==> src/rtl/btn_cond_pkg.sv <==
// Shared types and defaults for the pushbutton / mode-switch conditioning stage.
package btn_cond_pkg;

    typedef enum logic [1:0] {
        RELEASED    = 2'd0,
        PRESS_CHK   = 2'd1,
        PRESSED     = 2'd2,
        RELEASE_CHK = 2'd3
    } btn_state_t;

    localparam int CLK_HZ                  = 50_000_000;
    localparam int DEFAULT_SYNC_STAGES     = 2;
    localparam int DEFAULT_DEBOUNCE_CYCLES = CLK_HZ / 50;
    localparam int DEFAULT_HOLD_CYCLES     = CLK_HZ;

    // One spare bit so the hold counter can saturate at HOLD_CYCLES without wrapping.
    function automatic int counterWidth(input int a, input int b);
        return $clog2((a > b) ? a : b) + 1;
    endfunction

endpackage

==> src/rtl/debounce_channel.sv <==
// One conditioned input: synchroniser, debounce FSM, and press/release/hold pulse generation.
module debounce_channel
    import btn_cond_pkg::*;
#(
    parameter int SYNC_STAGES     = DEFAULT_SYNC_STAGES,
    parameter int DEBOUNCE_CYCLES = DEFAULT_DEBOUNCE_CYCLES,
    parameter int HOLD_CYCLES     = DEFAULT_HOLD_CYCLES
) (
    input  logic cin,
    input  logic rst,
    input  logic raw,
    input  logic active_low,
    output logic level,
    output logic press,
    output logic rel,
    output logic hold
);

    localparam int CW = counterWidth(DEBOUNCE_CYCLES, HOLD_CYCLES);
    localparam logic [CW-1:0] DEB_LAST  = CW'(DEBOUNCE_CYCLES - 1);
    localparam logic [CW-1:0] HOLD_LAST = CW'(HOLD_CYCLES - 1);
    localparam logic [CW-1:0] HOLD_DONE = CW'(HOLD_CYCLES);

    logic [SYNC_STAGES-1:0] r_sync;
    btn_state_t             r_state;
    logic [CW-1:0]          r_cnt;
    logic [CW-1:0]          r_holdCnt;
    logic                   r_press;
    logic                   r_rel;
    logic                   r_hold;
    logic                   w_in;
    logic                   w_act;

    // Polarity is corrected before the synchroniser so reset loads the inactive value as 0.
    assign w_in  = raw ^ active_low;
    assign w_act = r_sync[SYNC_STAGES-1];

    always_ff @(posedge cin or posedge rst) begin
        if (rst) begin
            r_sync    <= '0;
            r_state   <= RELEASED;
            r_cnt     <= '0;
            r_holdCnt <= '0;
            r_press   <= 1'b0;
            r_rel     <= 1'b0;
            r_hold    <= 1'b0;
        end else begin
            r_sync  <= {r_sync[SYNC_STAGES-2:0], w_in};
            r_press <= 1'b0;
            r_rel   <= 1'b0;
            r_hold  <= 1'b0;
            case (r_state)
                RELEASED: begin
                    if (w_act) begin
                        r_state <= PRESS_CHK;
                        r_cnt   <= '0;
                    end
                end
                PRESS_CHK: begin
                    if (!w_act) begin
                        r_state <= RELEASED;
                    end else if (r_cnt == DEB_LAST) begin
                        r_state   <= PRESSED;
                        r_press   <= 1'b1;
                        r_holdCnt <= '0;
                    end else begin
                        r_cnt <= r_cnt + CW'(1);
                    end
                end
                // Hold keeps counting on the edge that leaves for RELEASE_CHK; it freezes there.
                PRESSED: begin
                    if (!w_act) begin
                        r_state <= RELEASE_CHK;
                        r_cnt   <= '0;
                    end
                    if (r_holdCnt < HOLD_DONE) begin
                        r_holdCnt <= r_holdCnt + CW'(1);
                        if (r_holdCnt == HOLD_LAST) begin
                            r_hold <= 1'b1;
                        end
                    end
                end
                RELEASE_CHK: begin
                    if (w_act) begin
                        r_state <= PRESSED;
                    end else if (r_cnt == DEB_LAST) begin
                        r_state <= RELEASED;
                        r_rel   <= 1'b1;
                    end else begin
                        r_cnt <= r_cnt + CW'(1);
                    end
                end
                default: r_state <= RELEASED;
            endcase
        end
    end

    assign level = (r_state == PRESSED) || (r_state == RELEASE_CHK);
    assign press = r_press;
    assign rel   = r_rel;
    assign hold  = r_hold;

endmodule

==> src/rtl/button_conditioner.sv <==
// Conditions the KEY pushbuttons and mode switch into clean levels and single-cycle events
// for the shot-clock countdown block, plus a ready flag for latching the initial mode.
module button_conditioner
    import btn_cond_pkg::*;
#(
    parameter int N_BTN           = 2,
    parameter int SYNC_STAGES     = DEFAULT_SYNC_STAGES,
    parameter int DEBOUNCE_CYCLES = DEFAULT_DEBOUNCE_CYCLES,
    parameter int HOLD_CYCLES     = DEFAULT_HOLD_CYCLES,
    parameter int BTN_ACTIVE_LOW  = 1
) (
    input  logic             cin,
    input  logic             rst,
    input  logic [N_BTN-1:0] btn_raw,
    input  logic             sw_raw,
    output logic [N_BTN-1:0] btn_level,
    output logic [N_BTN-1:0] btn_press,
    output logic [N_BTN-1:0] btn_release,
    output logic [N_BTN-1:0] btn_hold,
    output logic             sw_level,
    output logic             ready
);

    localparam int READY_EDGES = SYNC_STAGES + DEBOUNCE_CYCLES + 1;
    localparam int RW          = $clog2(READY_EDGES) + 1;
    localparam logic [RW-1:0] READY_LAST = RW'(READY_EDGES - 1);
    localparam logic BTN_POL = (BTN_ACTIVE_LOW != 0);

    logic [RW-1:0] r_readyCnt;
    logic          r_ready;
    logic [2:0]    w_swUnused;

    genvar g;
    generate
        for (g = 0; g < N_BTN; g++) begin : gen_btn
            debounce_channel #(
                .SYNC_STAGES    (SYNC_STAGES),
                .DEBOUNCE_CYCLES(DEBOUNCE_CYCLES),
                .HOLD_CYCLES    (HOLD_CYCLES)
            ) u_btn (
                .cin       (cin),
                .rst       (rst),
                .raw       (btn_raw[g]),
                .active_low(BTN_POL),
                .level     (btn_level[g]),
                .press     (btn_press[g]),
                .rel       (btn_release[g]),
                .hold      (btn_hold[g])
            );
        end
    endgenerate

    // The switch reuses the button channel; only its debounced level is consumed.
    debounce_channel #(
        .SYNC_STAGES    (SYNC_STAGES),
        .DEBOUNCE_CYCLES(DEBOUNCE_CYCLES),
        .HOLD_CYCLES    (HOLD_CYCLES)
    ) u_sw (
        .cin       (cin),
        .rst       (rst),
        .raw       (sw_raw),
        .active_low(1'b0),
        .level     (sw_level),
        .press     (w_swUnused[0]),
        .rel       (w_swUnused[1]),
        .hold      (w_swUnused[2])
    );

    // Rises on the same edge a switch held through reset would be accepted, then sticks.
    always_ff @(posedge cin or posedge rst) begin
        if (rst) begin
            r_readyCnt <= '0;
            r_ready    <= 1'b0;
        end else if (!r_ready) begin
            if (r_readyCnt == READY_LAST) begin
                r_ready <= 1'b1;
            end else begin
                r_readyCnt <= r_readyCnt + RW'(1);
            end
        end
    end

    assign ready = r_ready;

endmodule

==> config.mk <==
export PLATFORM = ihp-sg13g2
export DESIGN_NAME = button_conditioner
export DESIGN_NICKNAME = d
export VERILOG_FILES = /design/src/rtl/btn_cond_pkg.sv /design/src/rtl/debounce_channel.sv /design/src/rtl/button_conditioner.sv
export SDC_FILE = /design/constraint.sdc
export NUM_CORES = 1
export LEC_CHECK = 0
export BUFFER_PORTS_ARGS = -buffer_cell sg13g2_buf_2
export CAP_MARGIN = 20
export CORE_ASPECT_RATIO = 0.6
export CORE_MARGIN = 22
export CORE_UTILIZATION = 60
export DETAILED_ROUTE_END_ITERATION = 7
export PLACE_DENSITY = 0.8
export SYNTH_ARGS = -nofsm -noshare
export SYNTH_HDL_FRONTEND = slang
export SYNTH_SLANG_ARGS = --single-unit
==> constraint.sdc <==
create_clock -name cin -period 5.5 [get_ports cin]
set_input_delay 1.65 -clock cin [delete_from_list [all_inputs] [get_ports cin]]
set_output_delay 1.65 -clock cin [all_outputs]
set_load 0.02 [all_outputs]
# Yosys cells after proc, flatten, opt, wreduce, memory -nomap -nowiden
# Index checks and enable logic that the tools add are counted.
# Widths: inputs -> output; s select.
dict set report word_totals {
  elab_cells 150
  in_bits 5
  output_inout_bits 10
  register_bits 175
}
dict set report op_classes {
  mux 65
  bitwise 4
  n_addsub 6
  n_reduce_logical 17
  eq_ne 37
  order_cmp 2
}
# op n
set ops {}
lappend ops {{$mux 27} 21}
lappend ops {{$pmux 27 s4} 3}
lappend ops {{$add 27x1->27 const B} 5}
lappend ops {{$pmux 27 s2} 2}
lappend ops {{$eq 27x20->1 const B} 3}
lappend ops {{$eq 27x26->1 const B} 2}
lappend ops {{$lt 27x26->1 const B} 2}
lappend ops {{$mux 2} 18}
lappend ops {{$reduce_and 4->1} 8}
lappend ops {{$pmux 2 s4} 3}
lappend ops {{$add 21x1->21 const B} 1}
lappend ops {{$eq 21x20->1 const B} 1}
lappend ops {{$ne 2x1->1 const B} 10}
lappend ops {{$mux 1} 18}
lappend ops {{$eq 2x2->1 const B} 6}
lappend ops {{$ne 2x2->1 const B} 6}
lappend ops {{$ne 3x1->1 const B} 3}
lappend ops {{$ne 3x3->1 const B} 3}
lappend ops {{$eq 2x1->1 const B} 3}
lappend ops {{$logic_not 2->1} 3}
lappend ops {{$not 1->1} 4}
lappend ops {{$reduce_bool 2->1} 2}
lappend ops {{$logic_or 1x1->1} 3}
lappend ops {{$reduce_and 2->1} 1}

# Logic depth before layout (Yosys ltp)
# Gate-level depths: netlist of the first run.
dict set report depth {
  ltp_word 4
  depth_mapped 11
  depth_no_buf 7
}

# Cells and area by module
# From an unflattened synthesis of the first run, not the netlist that was laid out.
dict set report unflattened {
  hier_cells 1330
  hier_area_um2 21581.6
}
# module n_inst cells_each area_per_inst_um2 seq_area_each_um2
set modules_own_cells {}
lappend modules_own_cells {{debounce_channel (u_sw)} 1 450 6872.8 2988.3}
lappend modules_own_cells {{debounce_channel (gen_btn[0].u_btn)} 1 412 6743.9 2988.3}
lappend modules_own_cells {{debounce_channel (gen_btn[1].u_btn)} 1 382 6172.2 2988.3}
lappend modules_own_cells {button_conditioner 1 86 1792.6 1077.8}

# Worst setup path after synthesis of the first run
# Ideal clock, no wire load.
dict set report synth_timing {
  path_kind {reg-to-output}
  start {reg gen_btn[0].u_btn.r_state[1]}
  end {out btn_level[0]}
  arrival_time_ns 0.311
  path_stages_with_launch 2
  slack_ns 3.539
  cell_sequence {dfrbpq_1 -> buf_1}
}
dict set report synth_via {
  elab_chain_cells 2
  word_cells_on_any_way 3
  classes_between {eq/ne (2); reduce/logical (1)}
}
# item line
set synth_lines {}
lappend synth_lines {{start: declaration} debounce_channel.sv:25} ;# btn_state_t r_state;
lappend synth_lines {{start signal: assignment} debounce_channel.sv:41} ;# r_state <= RELEASED;
lappend synth_lines {{start signal: assignment} debounce_channel.sv:55} ;# r_state <= PRESS_CHK;
lappend synth_lines {{start signal: assignment} debounce_channel.sv:61} ;# r_state <= RELEASED;
lappend synth_lines {{$eq 2x2->1} debounce_channel.sv:98} ;# assign level = (r_state == PRESSED) || (r_state == RELEASE_CHK);
lappend synth_lines {{$logic_or 1x1->1 (*)} debounce_channel.sv:98}
lappend synth_lines {{end: declaration} button_conditioner.sv:16} ;# output logic [N_BTN-1:0] btn_level,
# Every way passes the cells marked *; elsewhere a longest branch is shown, timed or not.

==> impl_metrics.csv, run 1 <==
group,metric,value,unit
critical_path,endpoint_kind,"asynchronous set/reset pin",
cts,clk_pin_slew,30,ps
global_routing,use_metal4,0.00945,%
pwr,max-vdd-ir-drop,2230,uV
sta,tightest_slew,380,ps
global_routing,busiest_layer,"Metal2",
sta,hold_violations,0,
critical_path,worstSetupPathType,"in2async",
sta,grt_setup_unrepaired,"no",
placed_design,dpl.hpwl,18.8,mm
die,die_x,263,um
placed_design,portBuffers,14,
cts,cts-root-buf,"buf_8",
cts,htree_levels,5,
die,core,28100,sq um
logic_synthesis,synth_area_leaders,"dfrbpq_1 (50%), nor2_1 (4.9%), xnor2_1 (4.1%), nand3_1 (3.3%), nand2_1 (3.1%)",
final_layout,diodes,0,
route,wl_metal3,12.7,mm
route,vias,7180,
die,die_y,176,um
global_routing,grt_pass1_wl,43.8,mm
route,wl_per_cell,23.7,um
die,fp-row-count,34,
logic_synthesis,synth_fp_nets,1051,
logic_synthesis,synthCells,1046,
critical_path,critical_path_arrival,2660,ps
sta,max_freq,405,MHz
cts,cts_num_sinks,175,
die,io_pins,15,
sta,min_period,2470,ps
cts,cts-buffers-inserted,49,
critical_path,critical_path.top_delay_family,"buffers and inverters",
sta,fin_ws,3030,ps
critical_path,path_cells,"buf_2 -> inv_1 -> buf_1 -> buf_1 -> buf_1 -> buf_1",
cts,postCtsSetupBuffers,0,
global_routing,grt_usage,7.66,%
route,drt-vias-per-instance,6.48,
logic_synthesis,yosysTopAreaCell,"dfrbpq_1",
global_routing,grt_overflow,0,
global_routing,grt_max_degree,17,
global_routing,use_metal3,13.5,%
run_status,violations,"max-fanout violations",
route,dr_wl_metal4,402,um
pwr,power.leakage,704,nW
logic_synthesis,syn_avg_cell_area,16.6,sq um
logic_synthesis,syn_area,17300,sq um
run_status,status,"complete, but fails checks",
cts,clkLatencyLatePin,370,ps
final_layout,nets,1100,
route,metal2_length,13.1,mm
sta,slew_headroom,84.8,%
logic_synthesis,yosys_warnings,1,
sta,setup-violations-final,0,
final_layout,area_growth,7.49,%
final_layout,drive_gt1_share,6.86,%
route,first_iter_violations,357,
job,drv_cap,0,
route,drtAntennaViolNets,0,
final_layout,fillers,1319,
logic_synthesis,synth-seq-cells,175,
logic_synthesis,yosysTopAreaCellShare,49.5,%
final_layout,final_cell_area,18600,sq um
cts,cts_hold_buffers,0,
sta,finalSetupTns,0,ps
route,drc,0,
critical_path,max_stage_delay,240,ps
die,start_util,61.6,%
sta,fin_skew,8.23,ps
die,die-area,46200,sq um
critical_path,path_max_fanout,8,
critical_path,critical_path_required,5690,ps
cts,cts-resized-gates,0,
placed_design,routabilityCongestion,0.458,
global_routing,grt_use_metal2,17.5,%
sta,drv_slew,0,
global_routing,grt_pass1_vias,7359,
placed_design,dpl_cell_area,17000,sq um
cts,clockBufferDepth,3,
critical_path,startpoint_type,"input port",
logic_synthesis,synth-main-ff-cell,"dfrbpq_1",
die,taps,0,
global_routing,antenna_found_initial,0,
final_layout,utilization,66.2,%
route,drt-pass1-iter-count,5,
route,wl,26.3,mm
cts,cts_tree,"built",
logic_synthesis,ys_seq_area_share,49.5,%
logic_synthesis,synthDistinctLibCells,34,
critical_path,path_common_cell,"buf_1",
sta,drv_fanout,1,
pwr,power_density,168,nW/um^2
critical_path,crit_buf_inv,6,
min_path,min_path_type,"reg2reg",
critical_path,slowest_stage,"buf_1",
placed_design,place_ws,2640,ps
sta,fin_crit_sh,44.9,%
sta,hold_ws,194,ps
[cells in the mapped netlist, types with 5 or more instances]
master,n
dfrbpq_1,175
nor2_1,117
nand2_1,75
inv_1,71
nand3_1,63
o21ai_1,60
xnor2_1,49
buf_1,45
nand4_1,45
nor3_1,38
xor2_1,35
buf_2,26
nor4_1,26
a22oi_1,24
a21o_1,21
and4_1,21
and2_1,20
mux2_1,18
nand3b_1,16
and3_1,13
nor2b_1,12
a21oi_1,11
buf_8,11
buf_4,10
nor4_2,9
or4_1,8
a221oi_1,6
or2_1,6
or3_1,6
nand2b_1,5
[cells by family after synthesis]
| logic type | Yosys count | share of synthesized area, % |
|---|---|---|
| XOR/XNOR | 84 | 7.04 |
| flip-flops | 175 | 49.5 |
| buffers and inverters | 164 | 7.88 |
| multiplexers | 18 | 1.89 |
| AO/OA/AOI/OAI | 122 | 7.27 |
| AND/OR/NAND/NOR | 483 | 26.4 |
[worst paths after layout]
| check | from | endpoint | slack, ps | depth (start not counted) |
|---|---|---|---|---|
| hold reg to reg | gen_btn[1].u_btn.r_sync[0] | gen_btn[1].u_btn.r_sync[1] | 190 | 0 |
| setup reg to reg | gen_btn[0].u_btn.r_cnt[10] | gen_btn[0].u_btn.r_cnt[23] | 3530 | 9 |
| min in group asynchronous | rst | gen_btn[0].u_btn.rel | 1560 | 2 |
| max in group cin | gen_btn[1].u_btn.r_state[1] | btn_level[1] | 3080 | 1 |
| setup / recovery | rst | gen_btn[1].u_btn.r_cnt[3] | 3030 | 6 |
| hold / removal | gen_btn[1].u_btn.r_sync[0] | gen_btn[1].u_btn.r_sync[1] | 190 | 0 |
[flip-flops by register name (all words and copies together) (netlist names)]
| register | cells |
|---|---|
| u_sw.r_cnt | 27 |
| gen_btn.u_btn.r_holdCnt | 54 |
| gen_btn.u_btn.press | 2 |
| gen_btn.u_btn.rel | 2 |
| ready | 1 |
| gen_btn.u_btn.r_sync | 4 |
| gen_btn.u_btn.hold | 2 |
| r_readyCnt | 21 |
| u_sw.r_sync | 2 |
| gen_btn.u_btn.r_state | 4 |
| u_sw.r_state | 2 |
| gen_btn.u_btn.r_cnt | 54 |
[final cells by class]
class | instances | area, sq um | area share (%)
clock buffers | 49 | 1500 | 8.08
clock inverters | 15 | 81.6 | 0.439
inverters | 72 | 397 | 2.13
multi-input cells | 707 | 7380 | 39.6
flip-flops and latches | 175 | 8570 | 46.1
repair buffers | 90 | 679 | 3.65
[worst reg2reg max path, delay by kind of cell, from the launching register on]
family / cells / stage delay (ps)
simple gates: 6 / 1100
flops: 1 / 220
buf+inv: 3 / 520
[layout by cell type, fill, tap and decap left out, types with 18 or more instances in the layout]
master	count
nor2_1	117
buf_1	76
xor2_1	35
buf_8	33
dfrbpq_1	175
and4_1	21
and2_1	20
inv_1	86
o21ai_1	60
nand4_1	45
xnor2_1	49
mux2_1	18
nand2_1	75
a22oi_1	24
a21o_1	21
nor4_1	26
nand3_1	63
nor3_1	38
[layer usage]
layer   vias up  share of wire (%)
Metal1     3807                  -
Metal2     3267                 50
Metal3       99                 48
Metal4        7                1.5
Metal5        -               0.12
[power breakdown]
part | total [mW] | internal (mW) | switching (mW)
combinational | 0.0684 | 0.0236 | 0.0447
clock | 1.28 | 0.870 | 0.412
sequential | 1.77 | 1.75 | 0.0195
[per-stage QoR]
stage               std cells  power [mW]
floorplan                1046        1.86
global placement         1044        1.85
detailed placement       1044        1.85
CTS                      1108        3.13
global route             1108        3.20
finish                   1108        3.12
Note: power is estimated with default switching activity, not from simulation.
==> run 2, diff against run 1 <==
clock period = 2.3 ns   (was 5.5 ns; I/O delays follow)
==> run 2 against run 1 <==
  * Non-clock buffer count increased by 7
  * Sequential cell count unchanged
  * Utilization increased by 0.24 points
  * Via count increased by 2.5%
  * Clock power increased by 140%
  * First-iteration DRC count decreased by 3.9%
  * Critical endpoint is now gen_btn[1].u_btn.r_holdCnt[25]
  * Sequential power increased by 140%
  * Total power increased by 140%
  * Worst hold slack got worse by 1.6 ps
  * Clock skew decreased by 2.2 ps
  * Routed wire length increased by 3.1%
  * Setup slack got worse by 2600 ps
  * Largest cell class unchanged
  * Largest power group unchanged
  * The flow still finishes with violations (max-fanout violations)
==> impl_metrics.csv, run 2 (same netlist as run 1, synthesis figures left out) <==
group,metric,value,unit
route,first_iter_violations,343,
sta,fin_skew,6.06,ps
pwr,power_density,400,nW/um^2
route,drt-vias-per-instance,6.60,
global_routing,grt_pass1_vias,7456,
pwr,total_power,7.48,mW
final_layout,multiInputGateArea,7380,sq um
die,die_y,176,um
sta,grt_setup_unrepaired,"no",
route,drt-pass1-iter-count,4,
pwr,combPwrFrac,2.3,%
critical_path,path_cells,"and4_1 -> nand3_1 -> nor4_2 -> buf_1 -> o21ai_1 -> o21ai_1 -> nor2b_1",
route,drc,0,
pwr,p_switching,1.15,mW
final_layout,fillers,1300,
die,die-area,46200,sq um
cts,cts_tree,"built",
critical_path,worstSetupPathType,"reg2reg",
critical_path,critical_path.top_delay_family,"simple AND/OR/NAND/NOR gates",
placed_design,dpl.hpwl,19.4,mm
cts,cts-root-buf,"buf_8",
job,drv_cap,0,
min_path,min_path_type,"reg2reg",
final_layout,final_common_cell,"dfrbpq_1",
run_status,status,"complete, but fails checks",
die,core,28100,sq um
route,drtAntennaViolNets,0,
route,wl,27.1,mm
cts,cts-resized-gates,0,
critical_path,endpoint_kind,"flip-flop",
pwr,pwr-share-clk,41.0,%
sta,max_freq,540,MHz
die,die_x,263,um
global_routing,grt_overflow,0,
placed_design,portBuffers,14,
global_routing,antenna_found_initial,0,
run_status,violations,"max-fanout violations",
sta,setup-violations-final,0,
cts,cts_num_sinks,175,
die,fp-row-count,34,
sta,min_period,1850,ps
die,io_pins,15,
sta,fin_crit_sh,80.5,%
cts,clkLatencyLatePin,370,ps
pwr,pwr-share-seq,56.7,%
critical_path,startpoint_type,"flip-flop",
sta,slew_headroom,82.2,%
route,wl_per_cell,24.3,um
critical_path,critical_path_required,2530,ps
global_routing,grt_usage,7.76,%
sta,finalSetupTns,0,ps
cts,clk_pin_slew,30,ps
global_routing,grt_pass1_wl,44.5,mm
critical_path,path_max_fanout,8,
final_layout,top_regs,"gen_btn.u_btn.r_cnt (54), gen_btn.u_btn.r_holdCnt (54), u_sw.r_cnt (27)",
cts,htree_levels,5,
critical_path,max_stage_delay,370,ps
global_routing,grt_max_degree,17,
sta,tightest_slew,446,ps
cts,cts_hold_buffers,0,
sta,hold_violations,0,
pwr,swShare,15.3,%
final_layout,mostFrequentLayoutCells,"dfrbpq_1 (175), nor2_1 (117), inv_1 (85)",
final_layout,regArea,8570,sq um
critical_path,critical_path_arrival,2080,ps
critical_path,path_common_cell,"o21ai_1",
final_layout,nets,1107,
critical_path,crit_buf_inv,1,
pwr,p_int,6.33,mW
sta,drv_fanout,1,
cts,cts-buffers-inserted,49,
die,taps,0,
pwr,max-vdd-ir-drop,5200,uV
cts,clockBufferDepth,3,
die,start_util,61.6,%
final_layout,diodes,0,
sta,drv_slew,0,
placed_design,routabilityCongestion,0.454,
final_layout,area_growth,7.88,%
critical_path,slowest_stage,"nor4_2",
pwr,power.leakage,706,nW
cts,postCtsSetupBuffers,0,
final_layout,drive_gt1_share,7.17,%
route,vias,7357,
## run 2: changes by cell type in the layout (fill, tap and decap cells not counted), sizes merged
cell  change
buf       +7
## run 2: path summary, 6_finish.rpt
kind	startpoint	endpoint	slack (ps)	depth (start not counted)
setup / recovery	gen_btn[1].u_btn.r_cnt[0]	gen_btn[1].u_btn.r_holdCnt[25]	450	7
hold / removal	u_sw.r_sync[0]	u_sw.r_sync[1]	190	0
setup reg to reg	gen_btn[1].u_btn.r_cnt[0]	gen_btn[1].u_btn.r_holdCnt[25]	450	7
hold reg to reg	u_sw.r_sync[0]	u_sw.r_sync[1]	190	0
max in group asynchronous	rst	u_sw.r_cnt[18]	1160	5
min in group asynchronous	rst	gen_btn[0].u_btn.r_holdCnt[8]	570	2
## run 2: layout make-up
cell class,instances,area share [%]
clock buffer,49,8.05
clock inverter,15,0.437
inverter,72,2.16
multi-input combinational,707,39.5
sequential,175,45.9
timing repair buffer,97,3.96
## run 2: per-stage QoR
| stage | cell area (sq um) | hold slack [ps] | setup slack, ps | utilization (%) | std cells |
|---|---|---|---|---|---|
| CTS | 18700 | 196 | 456 | 66.4 | 1115 |
| finish | 18700 | 192 | 448 | 66.4 | 1115 |
| global placement | 17100 | 184 | 567 | 60.8 | 1051 |
| global route | 18700 | 194 | 284 | 66.4 | 1115 |
| floorplan | 17300 | 184 | 636 | - | 1046 |
| detailed placement | 17100 | 188 | 543 | 60.8 | 1051 |
## run 2: layer usage
metal	up-vias	wire length [um]	GRT usage, %
Metal5	-	9	0
Metal4	2	580	0.0567
Metal3	125	13100	13.6
Metal2	3379	13400	17.9
Metal1	3851	-	-
## run 2: power groups by stage
| stage | logic (mW) | registers (mW) | clock network (mW) |
|---|---|---|---|
| 3_5_place_dp | 0.170 | 4.27 | 0 |
| 3_3_place_gp | 0.166 | 4.26 | 0 |
| 4_1_cts | 0.173 | 4.24 | 3.10 |
| 6_report | 0.172 | 4.24 | 3.07 |
| 2_1_floorplan | 0.171 | 4.25 | 0 |
| 5_1_grt | 0.193 | 4.24 | 3.23 |
## run 2: worst register-to-register path: cells and delay by family, from the launching register on
| family | cells | stage delay, ps |
|---|---|---|
| AND/OR/NAND/NOR | 4 | 960 |
| AO/OA/AOI/OAI | 2 | 300 |
| buffers and inverters | 1 | 260 |
| flip-flops | 1 | 210 |
==> run 3, diff against run 2 <==
ABC_AREA = 1   (was not set)
CORE_UTILIZATION = 56   (was 60)
PLACE_DENSITY = 0.79   (was 0.8)
clock period = 1.5 ns   (was 2.3 ns; I/O delays follow)
==> run 3 against run 2 <==
  * The flow finishes with violations (max-fanout violations, negative setup slack)
  * Setup slack worse by 1200 ps
  * Maximum frequency shrank 17%
  * Critical path depth rose by 10
  * Clock skew grew 5.5 ps
  * Critical path type unchanged
  * Largest cell class unchanged
==> impl_metrics.csv, run 3 <==
group,metric,value,unit
die,io_pins,15,
global_routing,grt_max_degree,17,
final_layout,diodes,0,
sta,drv_slew,0,
sta,grt_setup_unrepaired,"yes",
final_layout,area_growth,41.6,%
min_path,min_path_type,"in2reg",
die,core,26700,sq um
placed_design,routabilityCongestion,0.475,
sta,fin_crit_sh,149,%
sta,finalSetupTns,-29820,ps
job,drv_cap,0,
final_layout,fillers,868,
route,first_iter_violations,843,
route,dr_wl_metal4,4.17,mm
critical_path,reg2reg_from,"gen_btn[0].u_btn.r_cnt[2]",
critical_path,startpoint_type,"flip-flop",
critical_path,worst_r2r_endpoint,"gen_btn[0].u_btn.r_cnt[25]",
logic_synthesis,synthCells,1020,
cts,clkLatencyLatePin,370,ps
cts,cts-root-buf,"buf_8",
logic_synthesis,synth_area_leaders,"dfrbpq_1 (56%), nor2_1 (6.2%), nand2_1 (6.0%), inv_1 (5.9%), nor3_1 (5.6%)",
sta,hold_violations,0,
sta,slew_headroom,89.4,%
critical_path,endpoint_kind,"flip-flop",
final_layout,top_regs,"gen_btn.u_btn.r_cnt (54), gen_btn.u_btn.r_holdCnt (54), u_sw.r_cnt (27)",
critical_path,critical_path_arrival,2490,ps
sta,drv_fanout,1,
die,die-area,44600,sq um
route,metal2_length,19.2,mm
logic_synthesis,synth_common_cells,"dfrbpq_1 (175), inv_1 (168), nor2_1 (132), nand2_1 (128), nor3_1 (95)",
die,taps,0,
die,die_y,173,um
route,drt-vias-per-instance,6.19,
min_path,hold_path_depth,1,
logic_synthesis,yosysTopAreaCellShare,55.5,%
logic_synthesis,ys_seq_area_share,55.5,%
global_routing,antenna_found_initial,0,
route,wl_metal3,14.6,mm
placed_design,portBuffers,14,
route,wl,38.0,mm
critical_path,crit_start,"gen_btn[0].u_btn.r_cnt[2]",
critical_path,critical_path_required,1750,ps
die,start_util,57.8,%
route,drt-pass1-iter-count,5,
sta,min_period,2240,ps
cts,htree_levels,5,
placed_design,dpl.hpwl,19.5,mm
logic_synthesis,syn_area,15400,sq um
logic_synthesis,syn_avg_cell_area,15.1,sq um
cts,cts-buffers-inserted,49,
critical_path,rrSetupSlack,-740,ps
critical_path,path_max_fanout,2,
final_layout,final_common_cell,"buf_1",
global_routing,grt_usage,9.70,%
cts,clockBufferDepth,3,
route,wl_per_cell,25.8,um
sta,fin_ws,-738,ps
global_routing,grt_overflow,0,
logic_synthesis,synth_fp_nets,1025,
sta,fin_skew,11.6,ps
critical_path,max_stage_delay,200,ps
critical_path,crit_path_end,"gen_btn[0].u_btn.r_cnt[25]",
run_status,status,"complete, but fails checks",
final_layout,drive_gt1_share,31.6,%
global_routing,grt_pass1_vias,8433,
logic_synthesis,synthDistinctLibCells,27,
critical_path,worstSetupPathType,"reg2reg",
critical_path,slowest_stage,"dfrbpq_1",
run_status,violations,"max-fanout violations, negative setup slack",
critical_path,r2r_cells,17,
cts,clk_pin_slew,30,ps
logic_synthesis,synth-seq-cells,175,
logic_synthesis,yosys_warnings,1,
final_layout,mostFrequentLayoutCells,"buf_1 (291), dfrbpq_1 (162), inv_1 (137)",
pwr,max-vdd-ir-drop,12100,uV
logic_synthesis,synth-main-ff-cell,"dfrbpq_1",
pwr,power.leakage,507,nW
critical_path,crit_buf_inv,3,
sta,setup-violations-final,110,
route,drc,0,
route,drtAntennaViolNets,0,
critical_path,path_cells,"inv_1 -> nor2_2 -> nand2_2 -> nor2_2 -> nand3_1 -> buf_1 -> nor2_2 -> nand2_2 -> nor2_2 -> nand3_1 -> nor3_2 -> nand3_1 -> nor3_2 -> nand3_1 -> buf_2 -> o21ai_1 -> and2_1",
sta,tightest_slew,267,ps
logic_synthesis,synth_most_common_cell,"dfrbpq_1",
route,vias,9113,
critical_path,cp_num_cells,17,
die,die_x,258,um
cts,cts_num_sinks,175,
logic_synthesis,yosysTopAreaCell,"dfrbpq_1",
sta,max_freq,447,MHz
final_layout,nets,1465,
die,fp-row-count,33,
global_routing,grt_pass1_wl,51.8,mm
cts,cts_hold_buffers,0,
cts,cts_tree,"built",
placed_design,dpl_cell_area,17600,sq um
final_layout,utilization,81.9,%
final_layout,final_cell_area,21900,sq um
critical_path,critical_path.top_delay_family,"simple AND/OR/NAND/NOR gates",
pwr,power_density,532,nW/um^2
-- run 3: changes by cell type after synthesis, sizes merged, moves of 17 or more --
cell / change
nor3: +65
a22oi: -18
a21o: -19
nand2: +59
nor4: -23
xnor2: -33
and4: -21
mux2: -17
nor2: +21
xor2: -28
buf: -63
a21oi: +41
inv: +97
-- run 3: cell type report --
type	count	area, sq um	area share [%]
Sequential cell	175	8600	39.3
Clock buffer	49	1500	6.88
Multi-Input combinational cell	647	6750	30.9
Inverter	169	1060	4.84
Timing Repair Buffer	418	3880	17.7
Clock inverter	15	81.6	0.373
-- run 3: kinds of logic (layout without fill, tap and decap cells) --
| kind of cell | after synthesis | count (layout) | share of synthesized area (%) |
|---|---|---|---|
| xor+xnor | 23 | 23 | 2.16 |
| compound gates | 115 | 115 | 6.87 |
| simple gates | 508 | 508 | 27.9 |
| flops | 175 | 175 | 55.5 |
| mux | 1 | 1 | 0.117 |
| buf+inv | 198 | 651 | 7.40 |
-- run 3: repair_timing --
| item | in CTS | in global routing |
|---|---|---|
| setup endpoints to repair | 84 | 150 |
| resized for setup | 126 | 248 |
| endpoints found under the hold margin | 0 | 0 |
| pin swaps | 51 | 94 |
| setup buffers | 131 | 85 |
-- run 3: per-stage QoR --
step / power (mW) / instances / setup slack, ps / hold WS, ps
4_1_cts: 11.5 / 1450 / -313 / 146
6_report: 11.6 / 1473 / -738 / 170
5_1_grt: 11.9 / 1473 / -845 / 132
3_5_place_dp: 6.78 / 1270 / -324 / 185
2_1_floorplan: 6.65 / 1020 / -214 / 184
3_3_place_gp: 6.77 / 1270 / -198 / 184
-- run 3: worst reg2reg max path, stage delays in order (launching register included) --
cell      delay (ps)
dfrbpq_1         200
inv_1             90
nor2_2           100
nand2_2           90
nor2_2           120
nand3_1          170
buf_1            120
nor2_2            70
nand2_2           70
nor2_2            60
nand3_1          140
nor3_2           150
nand3_1          180
nor3_2           110
nand3_1          120
buf_2            110
o21ai_1          120
and2_1           110
-- run 3: metal layers --
metal	vias up	GRT usage, %	part of all wire, %
Metal3	603	14.6	38
Metal4	10	0.303	11
Metal2	4167	25.3	51
Metal5	-	0	0.18
Metal1	4333	-	-
-- run 3: worst min-delay path by stage --
stage | from | end
final | sw_raw | u_sw.r_sync[0]
after global routing | sw_raw | u_sw.r_sync[0]
after CTS | sw_raw | u_sw.r_sync[0]
after detailed placement | gen_btn[1].u_btn.r_sync[0] | gen_btn[1].u_btn.r_sync[1]
after global placement | gen_btn[1].u_btn.r_sync[0] | gen_btn[1].u_btn.r_sync[1]
after floorplan | gen_btn[0].u_btn.r_sync[0] | gen_btn[0].u_btn.r_sync[1]
-- run 3: where the power goes --
part	total (mW)	switching (mW)	internal, mW
Sequential	6.45	0.0340	6.41
Combinational	0.421	0.249	0.171
Clock	4.78	1.58	3.19
Total	11.6	1.87	9.78
